This run uses the ASAP7 PDK with modified .lib files. The gates' delay, capacitance and power values were changed, so the results differ from those of the original ASAP7. The other PDK files (.lef, .gds, wire RC) are unchanged.

--- src/rtl/tfacc_cpu_regs_if.sv ---
// CPU data bus between the sr_cpu core (or its BFM) and a responder.
// One word per access, no wait states.
interface tfacc_cpu_regs_if;
  logic [31:0] adr;
  logic        we;
  logic        re;
  logic        rdy;
  logic [31:0] dw;
  logic [31:0] dr;

  modport master (
    output adr, we, re, dw,
    input  rdy, dr
  );

  modport slave (
    input  adr, we, re, dw,
    output rdy, dr
  );
endinterface

--- src/rtl/tfacc_cpu_regs.sv ---
// tfacc control/status/parameter registers on the CPU data bus.
// Start pulse, busy/done tracking, busy-cycle counter, level irq.
module tfacc_cpu_regs #(
  parameter logic [31:0] BASE   = 32'h0000_8000,
  parameter int          NPARAM = 4,
  parameter logic [31:0] ID     = 32'h7FAC_0001
) (
  input  logic                     clk,
  input  logic                     xreset,
  tfacc_cpu_regs_if.slave          bus,
  output logic                     start,
  output logic                     busy,
  input  logic                     done_in,
  output logic [32*NPARAM-1:0]     param,
  output logic                     irq
);

  logic [NPARAM-1:0][31:0] prm;
  logic [31:0] cycles;
  logic [31:0] rdata;
  logic [31:0] dr_q;
  logic        rdy_q;
  logic        done;
  logic        irq_en;
  logic        sel;
  logic        wr;
  logic        rd;
  logic [5:0]  idx;
  logic        go;
  logic        fin;

  assign sel = bus.adr[31:8] == BASE[31:8];
  assign idx = bus.adr[7:2];
  assign wr  = bus.we & sel;
  assign rd  = bus.re & sel;
  // busy blocks a new start, so a held CTRL write cannot retrigger
  assign go  = wr && idx == 6'd0 && bus.dw[0] && !busy;
  assign fin = done_in & busy;

  assign bus.rdy = rdy_q;
  assign bus.dr  = dr_q;
  assign param   = prm;
  assign irq     = done & irq_en;

  // Read mux over the pre-write register values
  always_comb begin
    rdata = '0;
    unique case (1'b1)
      idx == 6'd0: rdata = {30'b0, irq_en, 1'b0};
      idx == 6'd1: rdata = {30'b0, done, busy};
      idx == 6'd2: rdata = cycles;
      idx == 6'd3: rdata = ID;
      default: begin
        for (int k = 0; k < NPARAM; k++)
          if (idx == 6'(k + 4)) rdata = prm[k];
      end
    endcase
  end

  // Bus response: ready after reset, registered read data
  always_ff @(posedge clk or negedge xreset) begin
    if (!xreset) begin
      rdy_q <= 1'b0;
      dr_q  <= '0;
    end else begin
      rdy_q <= 1'b1;
      if (bus.re) dr_q <= sel ? rdata : '0;
    end
  end

  // Control, run state and busy-cycle counter
  always_ff @(posedge clk or negedge xreset) begin
    if (!xreset) begin
      start  <= 1'b0;
      busy   <= 1'b0;
      done   <= 1'b0;
      irq_en <= 1'b0;
      cycles <= '0;
    end else begin
      start <= go;
      if (wr && idx == 6'd0) irq_en <= bus.dw[1];
      if (go) begin
        busy   <= 1'b1;
        done   <= 1'b0;
        cycles <= '0;
      end else begin
        if (busy && cycles != '1) cycles <= cycles + 32'd1;
        // a done set on the same edge wins over the clear
        if (fin) begin
          busy <= 1'b0;
          done <= 1'b1;
        end else if (wr && idx == 6'd1 && bus.dw[1]) begin
          done <= 1'b0;
        end
      end
    end
  end

  // Parameter registers
  always_ff @(posedge clk or negedge xreset) begin
    if (!xreset) begin
      prm <= '0;
    end else begin
      for (int k = 0; k < NPARAM; k++)
        if (wr && idx == 6'(k + 4)) prm[k] <= bus.dw;
    end
  end

endmodule

--- src/flat_wrapper.sv ---
// flat-port wrapper written by rule: the top's interface ports become plain ports
module tfacc_cpu_regs_flat 
#(
  parameter logic [31:0] BASE   = 32'h0000_8000,
  parameter int          NPARAM = 4,
  parameter logic [31:0] ID     = 32'h7FAC_0001
)
  (clk, xreset, start, busy, done_in, param, irq, bus_adr, bus_we, bus_re, bus_dw, bus_rdy, bus_dr);
  tfacc_cpu_regs_if bus_i ();
  input  logic clk;
  input  logic xreset;
  output logic start;
  output logic busy;
  input  logic done_in;
  output logic [32*NPARAM-1:0] param;
  output logic irq;
  input wire logic [$bits(bus_i.adr)-1:0] bus_adr;
  input wire logic [$bits(bus_i.we)-1:0] bus_we;
  input wire logic [$bits(bus_i.re)-1:0] bus_re;
  input wire logic [$bits(bus_i.dw)-1:0] bus_dw;
  output wire logic [$bits(bus_i.rdy)-1:0] bus_rdy;
  output wire logic [$bits(bus_i.dr)-1:0] bus_dr;
  assign bus_i.adr = bus_adr;
  assign bus_i.we = bus_we;
  assign bus_i.re = bus_re;
  assign bus_i.dw = bus_dw;
  assign bus_rdy = bus_i.rdy;
  assign bus_dr = bus_i.dr;
  tfacc_cpu_regs #(.BASE(BASE), .NPARAM(NPARAM), .ID(ID)) u_core (.clk(clk), .xreset(xreset), .bus(bus_i), .start(start), .busy(busy), .done_in(done_in), .param(param), .irq(irq));
endmodule
--- config.mk ---
export PLATFORM = asap7
export DESIGN_NAME = tfacc_cpu_regs_flat
export DESIGN_NICKNAME = d
export VERILOG_FILES = /design/src/rtl/tfacc_cpu_regs_if.sv /design/src/rtl/tfacc_cpu_regs.sv /design/src/flat_wrapper.sv
export SDC_FILE = /design/constraint.sdc
export NUM_CORES = 1
export LEC_CHECK = 0
export ABC_AREA = 1
export BUFFER_PORTS_ARGS = -buffer_cell BUFx2_ASAP7_75t_R
export CAP_MARGIN = 30
export CELL_PAD_IN_SITES_DETAIL_PLACEMENT = 0
export CELL_PAD_IN_SITES_GLOBAL_PLACEMENT = 2
export CORE_UTILIZATION = 40
export CORNER = TC
export DETAILED_ROUTE_END_ITERATION = 10
export GPL_ROUTABILITY_DRIVEN = 0
export GPL_TIMING_DRIVEN = 0
export PLACE_DENSITY = 0.95
export SLEW_MARGIN = 20
export SYNTH_ARGS = -nofsm -noshare
export SYNTH_HDL_FRONTEND = slang
export SYNTH_SLANG_ARGS = --single-unit
export TC_NLDM_LIB_FILES = /design/modified/asap7sc7p5t_AO_RVT_TT_nldm_211120.lib /design/modified/asap7sc7p5t_INVBUF_RVT_TT_nldm_220122.lib /design/modified/asap7sc7p5t_OA_RVT_TT_nldm_211120.lib /design/modified/asap7sc7p5t_SIMPLE_RVT_TT_nldm_211120.lib /design/modified/asap7sc7p5t_SEQ_RVT_TT_nldm_220123.lib
--- constraint.sdc ---
# times in ps, capacitances in fF
create_clock -name clk -period 951 [get_ports clk]
set_input_delay 95.1 -clock clk [delete_from_list [all_inputs] [get_ports clk]]
set_output_delay 95.1 -clock clk [all_outputs]
set_load 2 [all_outputs]
--- asap7_excerpts/config.mk ---
# Excerpt of asap7/config.mk
# The design's config.mk overrides what is set with ?=.
export DONT_USE_CELLS          = *x1p*_ASAP7* *xp*_ASAP7*
export DONT_USE_CELLS          += SDF* ICG*
export IO_PLACER_H             ?= M4
export IO_PLACER_V             ?= M5
export MIN_ROUTING_LAYER       ?= M2
export MIN_CLK_ROUTING_LAYER   ?= M4
export MAX_ROUTING_LAYER       ?= M7
--- asap7_excerpts/tech.lef ---
# Excerpt of asap7/lef/asap7_tech_1x_201209.lef
LAYER M1
  TYPE ROUTING ;
  DIRECTION VERTICAL ;
  PITCH 0.036 ;
  WIDTH 0.018 ;
END M1
LAYER M2
  TYPE ROUTING ;
  DIRECTION HORIZONTAL ;
  WIDTH 0.018 ;
  PITCH 0.045 0.036 ;
END M2
LAYER M3
  TYPE ROUTING ;
  DIRECTION VERTICAL ;
  PITCH 0.036 ;
  WIDTH 0.018 ;
END M3
LAYER M4
  TYPE ROUTING ;
  DIRECTION HORIZONTAL ;
  PITCH 0.048 ;
  WIDTH 0.024 ;
END M4
LAYER M5
  TYPE ROUTING ;
  DIRECTION VERTICAL ;
  PITCH 0.048 ;
  WIDTH 0.024 ;
END M5
LAYER M6
  TYPE ROUTING ;
  DIRECTION HORIZONTAL ;
  PITCH 0.064 ;
  WIDTH 0.032 ;
END M6
LAYER M7
  TYPE ROUTING ;
  DIRECTION VERTICAL ;
  PITCH 0.064 ;
  WIDTH 0.032 ;
  TYPE ROUTING ;
  DIRECTION VERTICAL ;
END M7
# Excerpt of asap7/lef/asap7sc7p5t_28_R_1x_220121a.lef
SITE asap7sc7p5t
  CLASS CORE ;
  SIZE 0.054 BY 0.270 ;
END asap7sc7p5t
--- asap7_excerpts/setRC.tcl ---
# Excerpt of asap7/setRC.tcl
# kohm/um and fF/um, for estimates until the routed wires are extracted.
set_layer_rc -layer M2 -resistance 4.62311E-02 -capacitance 1.84542E-01
set_layer_rc -layer M3 -resistance 3.63251E-02 -capacitance 1.53955E-01
set_layer_rc -layer M4 -resistance 2.03083E-02 -capacitance 1.89434E-01
set_layer_rc -layer M5 -resistance 1.93005E-02 -capacitance 1.71593E-01
set_layer_rc -layer M6 -resistance 1.18619E-02 -capacitance 1.76146E-01
set_layer_rc -layer M7 -resistance 1.25311E-02 -capacitance 1.47030E-01
set_wire_rc -signal -resistance 3.23151E-02 -capacitance 1.73323E-01
set_wire_rc -clock -resistance 5.13971E-02 -capacitance 1.44549E-01
--- asap7_excerpts/modified/cells.lib ---
/* modified .lib (not the original values) */
/* An excerpt, not the whole library; the values are the modified ones that the flow read. Cells:
   for some kinds of gate, the type with the most instances after synthesis. Some cells of the worst
   setup path after synthesis are included. Delay tables are given for some arcs of that path, cut
   to the rows and columns near its slews and loads. Further tables are examples, with their first
   few index points only. Units and nominal conditions, the same in each file, are given once.
   Everything else is left out. */
/* /design/modified/asap7sc7p5t_AO_RVT_TT_nldm_211120.lib (modified) */
library (asap7sc7p5t_AO_RVT_TT_nldm_211120) {
  delay_model : table_lookup;
  capacitive_load_unit (1,ff);
  leakage_power_unit : "1pW";
  time_unit : "1ps";
  voltage_unit : "1V";
  nom_voltage : 0.7;
  lu_table_template (delay_template_7x7_x1) {
    variable_1 : input_net_transition;
    variable_2 : total_output_net_capacitance;
  }
  cell (AO21x1_ASAP7_75t_R) {
    area : 0.08748;
    leakage_power () {
      value : 66.7332;
    }
    pin (Y) {
      direction : output;
      function : "(A1 * A2) + (B)";
      max_capacitance : 46.08;
    }
    pin (A1) {
      direction : input;
      capacitance : 0.43926;
    }
    pin (A2) {
      direction : input;
      capacitance : 0.450316;
    }
    pin (B) {
      direction : input;
      capacitance : 0.450882;
    }
  }
  cell (AOI21x1_ASAP7_75t_R) {
    area : 0.11664;
    pin (Y) {
      direction : output;
      function : "(!A1 * !B) + (!A2 * !B)";
      max_capacitance : 23.04;
      timing () {
        related_pin : "A2";
        timing_sense : negative_unate;
        timing_type : combinational;
        cell_rise (delay_template_7x7_x1) {
          index_1 ("20, 40, 80");
          index_2 ("0.36, 0.72, 1.44, 2.88, 5.76");
          values ( \
            "14.3395, 16.2337, 19.7452, 26.2398, 39.0939", \
            "18.0254, 20.3279, 24.5595, 32.0146, 45.2189", \
            "23.0512, 26.1305, 31.4137, 40.7634, 56.3079" \
          );
        }
      }
    }
    pin (A1) {
      direction : input;
      capacitance : 0.878891;
    }
    pin (A2) {
      direction : input;
      capacitance : 0.760998;
    }
    pin (B) {
      direction : input;
      capacitance : 0.896152;
    }
  }
}
/* /design/modified/asap7sc7p5t_INVBUF_RVT_TT_nldm_220122.lib (modified) */
library (asap7sc7p5t_INVBUF_RVT_TT_nldm_211120) {
  lu_table_template (delay_template_7x7_x1) {
    variable_1 : input_net_transition;
    variable_2 : total_output_net_capacitance;
  }
  power_lut_template (power_template_7x7_x1) {
    variable_1 : input_transition_time;
    variable_2 : total_output_net_capacitance;
  }
  cell (BUFx2_ASAP7_75t_R) {
    area : 0.0729;
    leakage_power () {
      value : 94.1339;
    }
    pin (Y) {
      direction : output;
      function : "A";
      max_capacitance : 92.16;
      timing () {
        related_pin : "A";
        timing_sense : positive_unate;
        timing_type : combinational;
        cell_fall (delay_template_7x7_x1) {
          index_1 ("40, 80, 160");
          index_2 ("5.76, 11.52");
          values ( \
            "40.2539, 50.3603", \
            "50.0248, 60.2403", \
            "63.6099, 74.0836" \
          );
        }
      }
    }
    pin (A) {
      direction : input;
      capacitance : 0.502222;
    }
  }
  cell (INVx1_ASAP7_75t_R) {
    area : 0.04374;
    leakage_power () {
      value : 35.8112;
    }
    pin (Y) {
      direction : output;
      function : "!A";
      max_capacitance : 46.08;
      timing () {
        related_pin : "A";
        timing_sense : negative_unate;
        timing_type : combinational;
        cell_rise (delay_template_7x7_x1) {
          index_1 ("5, 10, 20");
          index_2 ("0.72, 1.44, 2.88");
          values ( \
            "7.66694, 10.9238, 17.2888", \
            "9.65629, 12.8936, 19.2173", \
            "12.8685, 16.9481, 23.4927" \
          );
        }
      }
      internal_power () {
        related_pin : "A";
        rise_power (power_template_7x7_x1) {
          index_1 ("5, 10");
          index_2 ("0.72, 1.44");
          values ( \
            "0.121576, 0.124757", \
            "0.116237, 0.119238" \
          );
        }
      }
    }
    pin (A) {
      direction : input;
      capacitance : 0.576533;
    }
  }
}
/* /design/modified/asap7sc7p5t_OA_RVT_TT_nldm_211120.lib (modified) */
library (asap7sc7p5t_OA_RVT_TT_nldm_211120) {
  lu_table_template (delay_template_7x7_x1) {
    variable_1 : input_net_transition;
    variable_2 : total_output_net_capacitance;
  }
  cell (OAI21x1_ASAP7_75t_R) {
    area : 0.11664;
    leakage_power () {
      value : 57.4348;
    }
    pin (Y) {
      direction : output;
      function : "(!A1 * !A2) + (!B)";
      max_capacitance : 46.08;
      timing () {
        related_pin : "A1";
        timing_sense : negative_unate;
        timing_type : combinational;
        cell_rise (delay_template_7x7_x1) {
          index_1 ("5, 10");
          index_2 ("0.72, 1.44");
          values ( \
            "16.2206, 20.6948", \
            "18.6023, 23.1214" \
          );
        }
      }
    }
    pin (A1) {
      direction : input;
      capacitance : 1.21252;
    }
    pin (A2) {
      direction : input;
      capacitance : 1.03822;
    }
    pin (B) {
      direction : input;
      capacitance : 1.36325;
    }
  }
}
/* /design/modified/asap7sc7p5t_SIMPLE_RVT_TT_nldm_211120.lib (modified) */
library (asap7sc7p5t_SIMPLE_RVT_TT_nldm_211120) {
  lu_table_template (delay_template_7x7_x1) {
    variable_1 : input_net_transition;
    variable_2 : total_output_net_capacitance;
  }
  power_lut_template (power_template_7x7_x1) {
    variable_1 : input_transition_time;
    variable_2 : total_output_net_capacitance;
  }
  cell (AND2x2_ASAP7_75t_R) {
    area : 0.08748;
    leakage_power () {
      value : 97.3609;
    }
    pin (Y) {
      direction : output;
      function : "(A * B)";
      max_capacitance : 92.16;
      timing () {
        related_pin : "A";
        timing_sense : positive_unate;
        timing_type : combinational;
        cell_rise (delay_template_7x7_x1) {
          index_1 ("5, 10");
          index_2 ("1.44, 2.88, 5.76");
          values ( \
            "32.1794, 38.1133, 48.4228", \
            "34.1853, 40.1013, 50.4505" \
          );
        }
      }
    }
    pin (A) {
      direction : input;
      capacitance : 0.449493;
    }
    pin (B) {
      direction : input;
      capacitance : 0.489479;
    }
  }
  cell (NAND2x1_ASAP7_75t_R) {
    area : 0.08748;
    leakage_power () {
      value : 63.8648;
    }
    pin (Y) {
      direction : output;
      function : "(!A) + (!B)";
      max_capacitance : 46.08;
    }
    pin (A) {
      direction : input;
      capacitance : 0.851557;
    }
    pin (B) {
      direction : input;
      capacitance : 0.851685;
    }
  }
  cell (NAND2x2_ASAP7_75t_R) {
    area : 0.1458;
    pin (Y) {
      direction : output;
      function : "(!A) + (!B)";
      max_capacitance : 92.16;
      timing () {
        related_pin : "A";
        timing_sense : negative_unate;
        timing_type : combinational;
        cell_rise (delay_template_7x7_x1) {
          index_1 ("20, 40, 80, 160");
          index_2 ("2.88, 5.76");
          values ( \
            "31.3992, 41.2203", \
            "42.4761, 53.9046", \
            "58.2646, 73.6618", \
            "80.5212, 101.462" \
          );
        }
      }
    }
    pin (A) {
      direction : input;
      capacitance : 1.65296;
    }
    pin (B) {
      direction : input;
      capacitance : 1.75399;
    }
  }
  cell (NOR2x1_ASAP7_75t_R) {
    area : 0.08748;
    leakage_power () {
      value : 59.0852;
    }
    pin (Y) {
      direction : output;
      function : "(!A * !B)";
      max_capacitance : 46.08;
      internal_power () {
        related_pin : "B";
        rise_power (power_template_7x7_x1) {
          index_1 ("5, 10, 20");
          index_2 ("0.72, 1.44");
          values ( \
            "0.392299, 0.399988", \
            "0.379862, 0.391692", \
            "0.371322, 0.377626" \
          );
        }
      }
    }
    pin (A) {
      direction : input;
      capacitance : 0.761034;
    }
    pin (B) {
      direction : input;
      capacitance : 0.773057;
    }
  }
  cell (NOR2x2_ASAP7_75t_R) {
    area : 0.1458;
    pin (Y) {
      direction : output;
      function : "(!A * !B)";
      max_capacitance : 92.16;
      timing () {
        related_pin : "B";
        timing_sense : negative_unate;
        timing_type : combinational;
        cell_fall (delay_template_7x7_x1) {
          index_1 ("40, 80, 160");
          index_2 ("1.44, 2.88, 5.76, 11.52");
          values ( \
            "23.5897, 30.2045, 40.3045, 56.0095", \
            "31.145, 40.0008, 53.9842, 74.7976", \
            "41.6048, 53.6293, 72.6657, 101.279" \
          );
        }
      }
    }
    pin (A) {
      direction : input;
      capacitance : 1.4674;
    }
    pin (B) {
      direction : input;
      capacitance : 1.55863;
    }
  }
  cell (NOR3x2_ASAP7_75t_R) {
    area : 0.2916;
    pin (Y) {
      direction : output;
      function : "(!A * !B * !C)";
      max_capacitance : 92.16;
      timing () {
        related_pin : "A";
        timing_sense : negative_unate;
        timing_type : combinational;
        cell_fall (delay_template_7x7_x1) {
          index_1 ("40, 80, 160");
          index_2 ("1.44, 2.88, 5.76");
          values ( \
            "26.456, 32.7045, 42.7263", \
            "35.0632, 43.336, 56.519", \
            "47.2889, 58.3218, 76.5084" \
          );
        }
      }
    }
    pin (A) {
      direction : input;
      capacitance : 2.02377;
    }
    pin (B) {
      direction : input;
      capacitance : 1.97915;
    }
    pin (C) {
      direction : input;
      capacitance : 1.82573;
    }
  }
  cell (OR3x1_ASAP7_75t_R) {
    area : 0.08748;
    leakage_power () {
      value : 74.0899;
    }
    pin (Y) {
      direction : output;
      function : "(A) + (B) + (C)";
      max_capacitance : 46.08;
      timing () {
        related_pin : "A";
        timing_sense : positive_unate;
        timing_type : combinational;
        cell_rise (delay_template_7x7_x1) {
          index_1 ("5, 10, 20");
          index_2 ("0.72, 1.44, 2.88");
          values ( \
            "22.618, 27.8205, 37.7072", \
            "25.4667, 30.6593, 40.5617", \
            "30.3542, 35.5594, 45.4726" \
          );
        }
      }
    }
    pin (A) {
      direction : input;
      capacitance : 0.609254;
    }
    pin (B) {
      direction : input;
      capacitance : 0.569654;
    }
    pin (C) {
      direction : input;
      capacitance : 0.569948;
    }
  }
  cell (TIEHIx1_ASAP7_75t_R) {
    area : 0.04374;
    leakage_power () {
      value : 0.657625;
    }
    pin (H) {
      direction : output;
      function : "1";
    }
  }
  cell (XOR2x2_ASAP7_75t_R) {
    area : 0.16038;
    leakage_power () {
      value : 102.897;
    }
    pin (Y) {
      direction : output;
      function : "(A * !B) + (!A * B)";
      max_capacitance : 92.16;
      timing () {
        related_pin : "A";
        timing_sense : positive_unate;
        timing_type : combinational;
        when : "!B";
        cell_rise (delay_template_7x7_x1) {
          index_1 ("5, 10");
          index_2 ("1.44, 2.88");
          values ( \
            "38.0756, 44.533", \
            "40.0695, 46.5225" \
          );
        }
      }
    }
    pin (A) {
      direction : input;
      capacitance : 0.718253;
    }
    pin (B) {
      direction : input;
      capacitance : 0.758184;
    }
  }
}
/* /design/modified/asap7sc7p5t_SEQ_RVT_TT_nldm_220123.lib (modified) */
library (asap7sc7p5t_SEQ_RVT_TT_nldm_220123) {
  lu_table_template (delay_template_7x7) {
    variable_1 : input_net_transition;
    variable_2 : total_output_net_capacitance;
  }
  power_lut_template (passive_power_template_7x1) {
    variable_1 : input_transition_time;
  }
  cell (DFFASRHQNx1_ASAP7_75t_R) {
    area : 0.37908;
    leakage_power () {
      value : 173.133;
    }
    pin (QN) {
      direction : output;
      function : "IQN";
      max_capacitance : 46.08;
      timing () {
        related_pin : "CLK";
        timing_sense : non_unate;
        timing_type : rising_edge;
        cell_rise (delay_template_7x7) {
          index_1 ("5, 10");
          index_2 ("2.88, 5.76, 11.52");
          values ( \
            "111.803, 136.067, 177.826", \
            "114.776, 139.042, 180.801" \
          );
        }
      }
    }
    pin (CLK) {
      direction : input;
      capacitance : 0.402722;
      internal_power () {
        when : "(!D * !RESETN * !SETN * !QN)";
        rise_power (passive_power_template_7x1) {
          index_1 ("5, 10");
          values ( \
            "0.285705, 0.282596" \
          );
        }
      }
    }
    pin (D) {
      direction : input;
      capacitance : 0.488661;
    }
    pin (RESETN) {
      direction : input;
      capacitance : 0.643617;
    }
    pin (SETN) {
      direction : input;
      capacitance : 0.939122;
    }
    ff (IQN,IQNN) {
      clear : "!SETN";
      clocked_on : "CLK";
      next_state : "!D";
      preset : "!RESETN";
    }
  }
}
# results with the modified .lib
# Cells and area after synthesis, for the excerpt's cell types

Instances and area:

| cell                          | count | area (um^2) |
|---|---|---|
| INVx1                         | 302   | 13.209 |
| NOR2x1                        | 213   | 18.633 |
| DFFASRHQNx1                   | 197   | 74.679 |
| AO21x1                        | 144   | 12.597 |
| AOI21x1                       | 87    | 10.148 |
| BUFx2                         | 50    | 3.645 |
| AND2x2                        | 48    | 4.199 |
| NAND2x1                       | 46    | 4.024 |
| OAI21x1                       | 13    | 1.516 |
| XOR2x2                        | 12    | 1.925 |
| NOR2x2                        | 3     | 0.437 |
| NAND2x2                       | 2     | 0.292 |
| OR3x1                         | 2     | 0.175 |
| NOR3x2                        | 1     | 0.292 |
| TIEHIx1                       | 1     | 0.044 |
| types not in the excerpt (16) | 123   | 19.289 |
| all cells                     | 1,244 | 165.104 |

# Slew, load and delay along the worst setup path after synthesis

No wires, ideal clock.

Path kind: register -> register
Launch clock arrival: 0.0 ps

Arc by arc:

| cell        | timing arc | transitions  | slew at the input (ps) | fanout | load capacitance (fF) | cell delay (ps) | arrival at the output (ps) |
|---|---|---|---|---|---|---|---|
| DFFASRHQNx1 | CLK -> QN  | rise -> rise | 0.0                    | 4      | 3.74                  | 116.0           | 116.0 |
| NOR2x2      | B -> Y     | rise -> fall | 79.9                   | 4      | 3.71                  | 44.0            | 160.0 |
| NAND2x2     | A -> Y     | fall -> rise | 47.4                   | 5      | 4.24                  | 51.2            | 211.2 |
| NOR2x2      | A -> Y     | rise -> fall | 56.4                   | 3      | 3.42                  | 40.2            | 251.4 |
| NAND3x2     | A -> Y     | fall -> rise | 41.7                   | 6      | 5.76                  | 53.9            | 305.3 |
| NOR3x2      | A -> Y     | rise -> fall | 75.8                   | 3      | 2.24                  | 38.6            | 343.9 |
| AOI21x1     | A2 -> Y    | fall -> rise | 45.9                   | 6      | 4.64                  | 41.6            | 385.5 |
| NOR2x2      | B -> Y     | rise -> fall | 65.5                   | 4      | 3.81                  | 40.5            | 426.0 |
| BUFx2       | A -> Y     | fall -> fall | 58.8                   | 10     | 7.33                  | 47.6            | 473.6 |
| AOI21x1     | A2 -> Y    | fall -> rise | 31.1                   | 1      | 0.49                  | 17.2            | 490.8 |

Data arrival time: 490.8 ps
Data required time: 902.3 ps
Slack: 411.6 ps

# results with the modified .lib
==> flow_summary.json <==
{
  "syn-cell-area_um2": 165,
  "post_route_cells_drive_above_1_share_pct": 22.9,
  "floorplan.die_area_um2": 498,
  "synth.area.top_cells": "DFFASRHQNx1_ASAP7_75t_R 45%, NOR2x1_ASAP7_75t_R 11%, INVx1_ASAP7_75t_R 8.0%, AO21x1_ASAP7_75t_R 7.6%, AOI21x1_ASAP7_75t_R 6.1%",
  "combinational_family_with_the_most_area_after_synthesis": "compound AO/OA/AOI/OAI gates",
  "timing.setup.tns_ps": 0,
  "number_of_global_route_vias_before_repair": 11300,
  "n_antenna_cell": 0,
  "initial_core_util_pct": 40.8,
  "area_share_of_the_largest_cell_type_after_synthesis_pct": 45.2,
  "htreeDepth": 4,
  "finClkSkew_ps": 7.30,
  "finalHoldViolCount": 0,
  "area.sequential_um2": 74.7,
  "finalSetupViolCount": 0,
  "die_width_um": 22.3,
  "drt-vias-per-instance": 6.80,
  "drt_iter0_drc": 208,
  "cp-startpoint": "u_core.cycles[1]",
  "drt-wirelength-per-cell_um": 2.42,
  "main_synth_ff_type": "DFFASRHQNx1_ASAP7_75t_R",
  "final.fill_count": 2253,
  "ys_types": 31,
  "required_ps": 1025,
  "total_detailed_routing_wirelength_mm": 4.50,
  "placement.cell_area_um2": 196,
  "post-synth-top-area-cell": "DFFASRHQNx1_ASAP7_75t_R",
  "critical_path.reg2reg.startpoint": "u_core.cycles[1]",
  "synth_compound_area_share_pct": 22.9,
  "postSynthRegisterBits": 197,
  "grt_max_degree": 78,
  "detailroute.via_count": 12600,
  "post-route-util_pct": 49.8,
  "whs_ps": 20.6,
  "fin_crit_ps": 609,
  "post_synth_inst_count": 1244,
  "max-slew-margin-rel_pct": 48.8,
  "m3_wirelength_mm": 2.21,
  "critPathKind": "flip-flop to flip-flop",
  "insertion_delay_ps": 91,
  "cts-buffers-inserted": 17,
  "postCtsSetupRepairBufs": 0,
  "buffer_ports.inserted": 230,
  "cp.arrival_ps": 682,
  "clock-sinks": 197,
  "holdCritPathClass": "input pin to flip-flop",
  "timing.critical_path.from_type": "flip-flop",
  "run_status": "finished clean",
  "synth_async_sr_flop_share_pct": 100,
  "grt_first_pass_wirelength_mm": 6.65,
  "total_leakage_power_uw": 0.105,
  "multiInputGateArea_um2": 73.3,
  "synth-warning-count": 1,
  "finalCritPeriodShare_pct": 64.0,
  "grt_setup_unrepaired": "no",
  "preCtsSetupSlack_ps": 353,
  "floorplan.rows": 74,
  "ir_drop_v": 0.00110,
  "dr_wl_m4_um": 495,
  "post_synth_and_or_nand_nor_area_fraction_pct": 20.2,
  "core_um2": 405,
  "layout.nets": 1763,
  "clkTransAtPathRegs_ps": 19,
  "top_achievable_clock_speed_mhz": 1640,
  "yosysSeqAreaShare_pct": 45.2,
  "ys_top_cells_by_count": "302 x INVx1_ASAP7_75t_R, 213 x NOR2x1_ASAP7_75t_R, 197 x DFFASRHQNx1_ASAP7_75t_R",
  "pin_count": 233,
  "critical_path.max_fanout": 10,
  "cts_repair_resize_count": 0,
  "grtUsageTotal_pct": 11.0,
  "finalMaxSlewViolations": 0,
  "dp.final_hpwl_mm": 3.48,
  "cts_tree": "built",
  "synthAdderAreaFrac_pct": 0,
  "die-height_um": 22.3,
  "final_antenna_violating_net_count": 0,
  "worst_setup_path_end_kind": "flip-flop",
  "synth_xor_xnor_area_share_pct": 1.26,
  "ff2ff_setup_slack_ps": 342,
  "clk_path_buf_depth": 2,
  "areaGrowthSynthToFinish_pct": 22.0,
  "grt.overflow.total": 0,
  "worst_case_setup_margin_in_the_final_layout_ps": 342,
  "worstMarginPinSlew_ps": 164,
  "synth_most_common_cell": "INVx1_ASAP7_75t_R",
  "syn_avg_cell_area_um2": 0.133,
  "wl_m2_mm": 1.67,
  "cap_violations": 0,
  "clock-root-buffer": "BUFx4_ASAP7_75t_R",
  "powerDensity_nw_per_um2": 1930,
  "layout.cell_area.non_filler_um2": 201,
  "timing.hold.worst.start": "bus_dw[1]",
  "post-route-drc-count": 0,
  "drt-pass1-iter-count": 4
}
-- cells by family (layout without fill, tap and decap cells) --
logic type | count (synthesis) | count (layout)
AO/OA/AOI/OAI | 328 | 328
XOR/XNOR | 13 | 13
buffers and inverters | 354 | 620
flip-flops | 197 | 197
other | 1 | 198
AND/OR/NAND/NOR | 351 | 351
-- per-stage QoR --
stage	cells	power (µW)
detailed placement	1821	184
global placement	1819	183
finish	1855	388
floorplan	1441	171
CTS	1854	389
global route	1855	398
-- cells in the final DEF (no fill, tap or decap), drive strengths merged, types with 4 or more instances in the layout --
master,count
INV,310
BUF,310
NOR2,216
TIEHI,198
DFFASRHQN,197
AO21,144
AOI21,87
AND2,48
NAND2,48
AOI22,45
AOI211,27
NAND3,15
OAI21,13
NOR3,13
XOR2,12
AOI221,8
AND3,4
-- layout make-up --
type / instances / share of cell area, %
clock buffer: 25 / 2.45
clock inverter: 7 / 0.304
sequential: 197 / 37.1
inverter: 303 / 6.59
timing repair buffer: 234 / 8.88
buffer: 51 / 1.88
tie: 198 / 4.30
tap: 148 / 2.14
multi-input combinational: 692 / 36.4
-- where the power goes --
part	leakage [µW]	switching [µW]	internal [µW]
clock network	0.00557	85.7	122
registers	0.0178	0.0152	153
logic	0.0816	18.5	8.00
-- path summary, 6_finish.rpt --
path | to | cells past startpoint
setup / recovery | u_core.cycles[19] | 10
hold / removal | u_core.irq_en | 2
hold reg to reg | u_core.cycles[29] | 1
max in group asynchronous | u_core.param[30] | 5
setup reg to reg | u_core.cycles[19] | 10
min in group asynchronous | u_core.bus.dr[14] | 3
-- metal layers --
metal | vias to the layer above | global-route usage [%] | share of wire [%]
M1 | 4549 | - | -
M2 | 7071 | 25.2 | 37
M3 | 864 | 22.2 | 49
M4 | 125 | 3.64 | 11
M5 | 0 | 2.52 | 2.7
M6 | 0 | 0 | 0
M7 | - | 0 | 0
-- timing repair --
item                                   in CTS  in global routing
endpoints found under the hold margin      76                 14
hold buffers                                1                  1
setup endpoints to repair                   0                  0
-- sequential cells by signal, summed over array words and instances, names as in the netlist --
register / cells
u_core.busy: 1
u_core.param: 128
u_core.done: 1
u_core.cycles: 32
u_core.irq_en: 1
u_core.bus.rdy: 1
u_core.start: 1
u_core.bus.dr: 32
-- worst max-delay path, cell delays in order (launching register included) --
cell and delay, ps:
DFFASRHQNx1_ASAP7_75t_R 130, NOR2x2_ASAP7_75t_R 51, NAND2x2_ASAP7_75t_R 60, NOR2x2_ASAP7_75t_R 45, NAND3x2_ASAP7_75t_R 62, NOR3x2_ASAP7_75t_R 45, AOI21x1_ASAP7_75t_R 45, NOR2x2_ASAP7_75t_R 47
INVx3_ASAP7_75t_R 44, BUFx6f_ASAP7_75t_R 36, OAI21x1_ASAP7_75t_R 18
No activity file was read; power rests on OpenSTA's default activity.
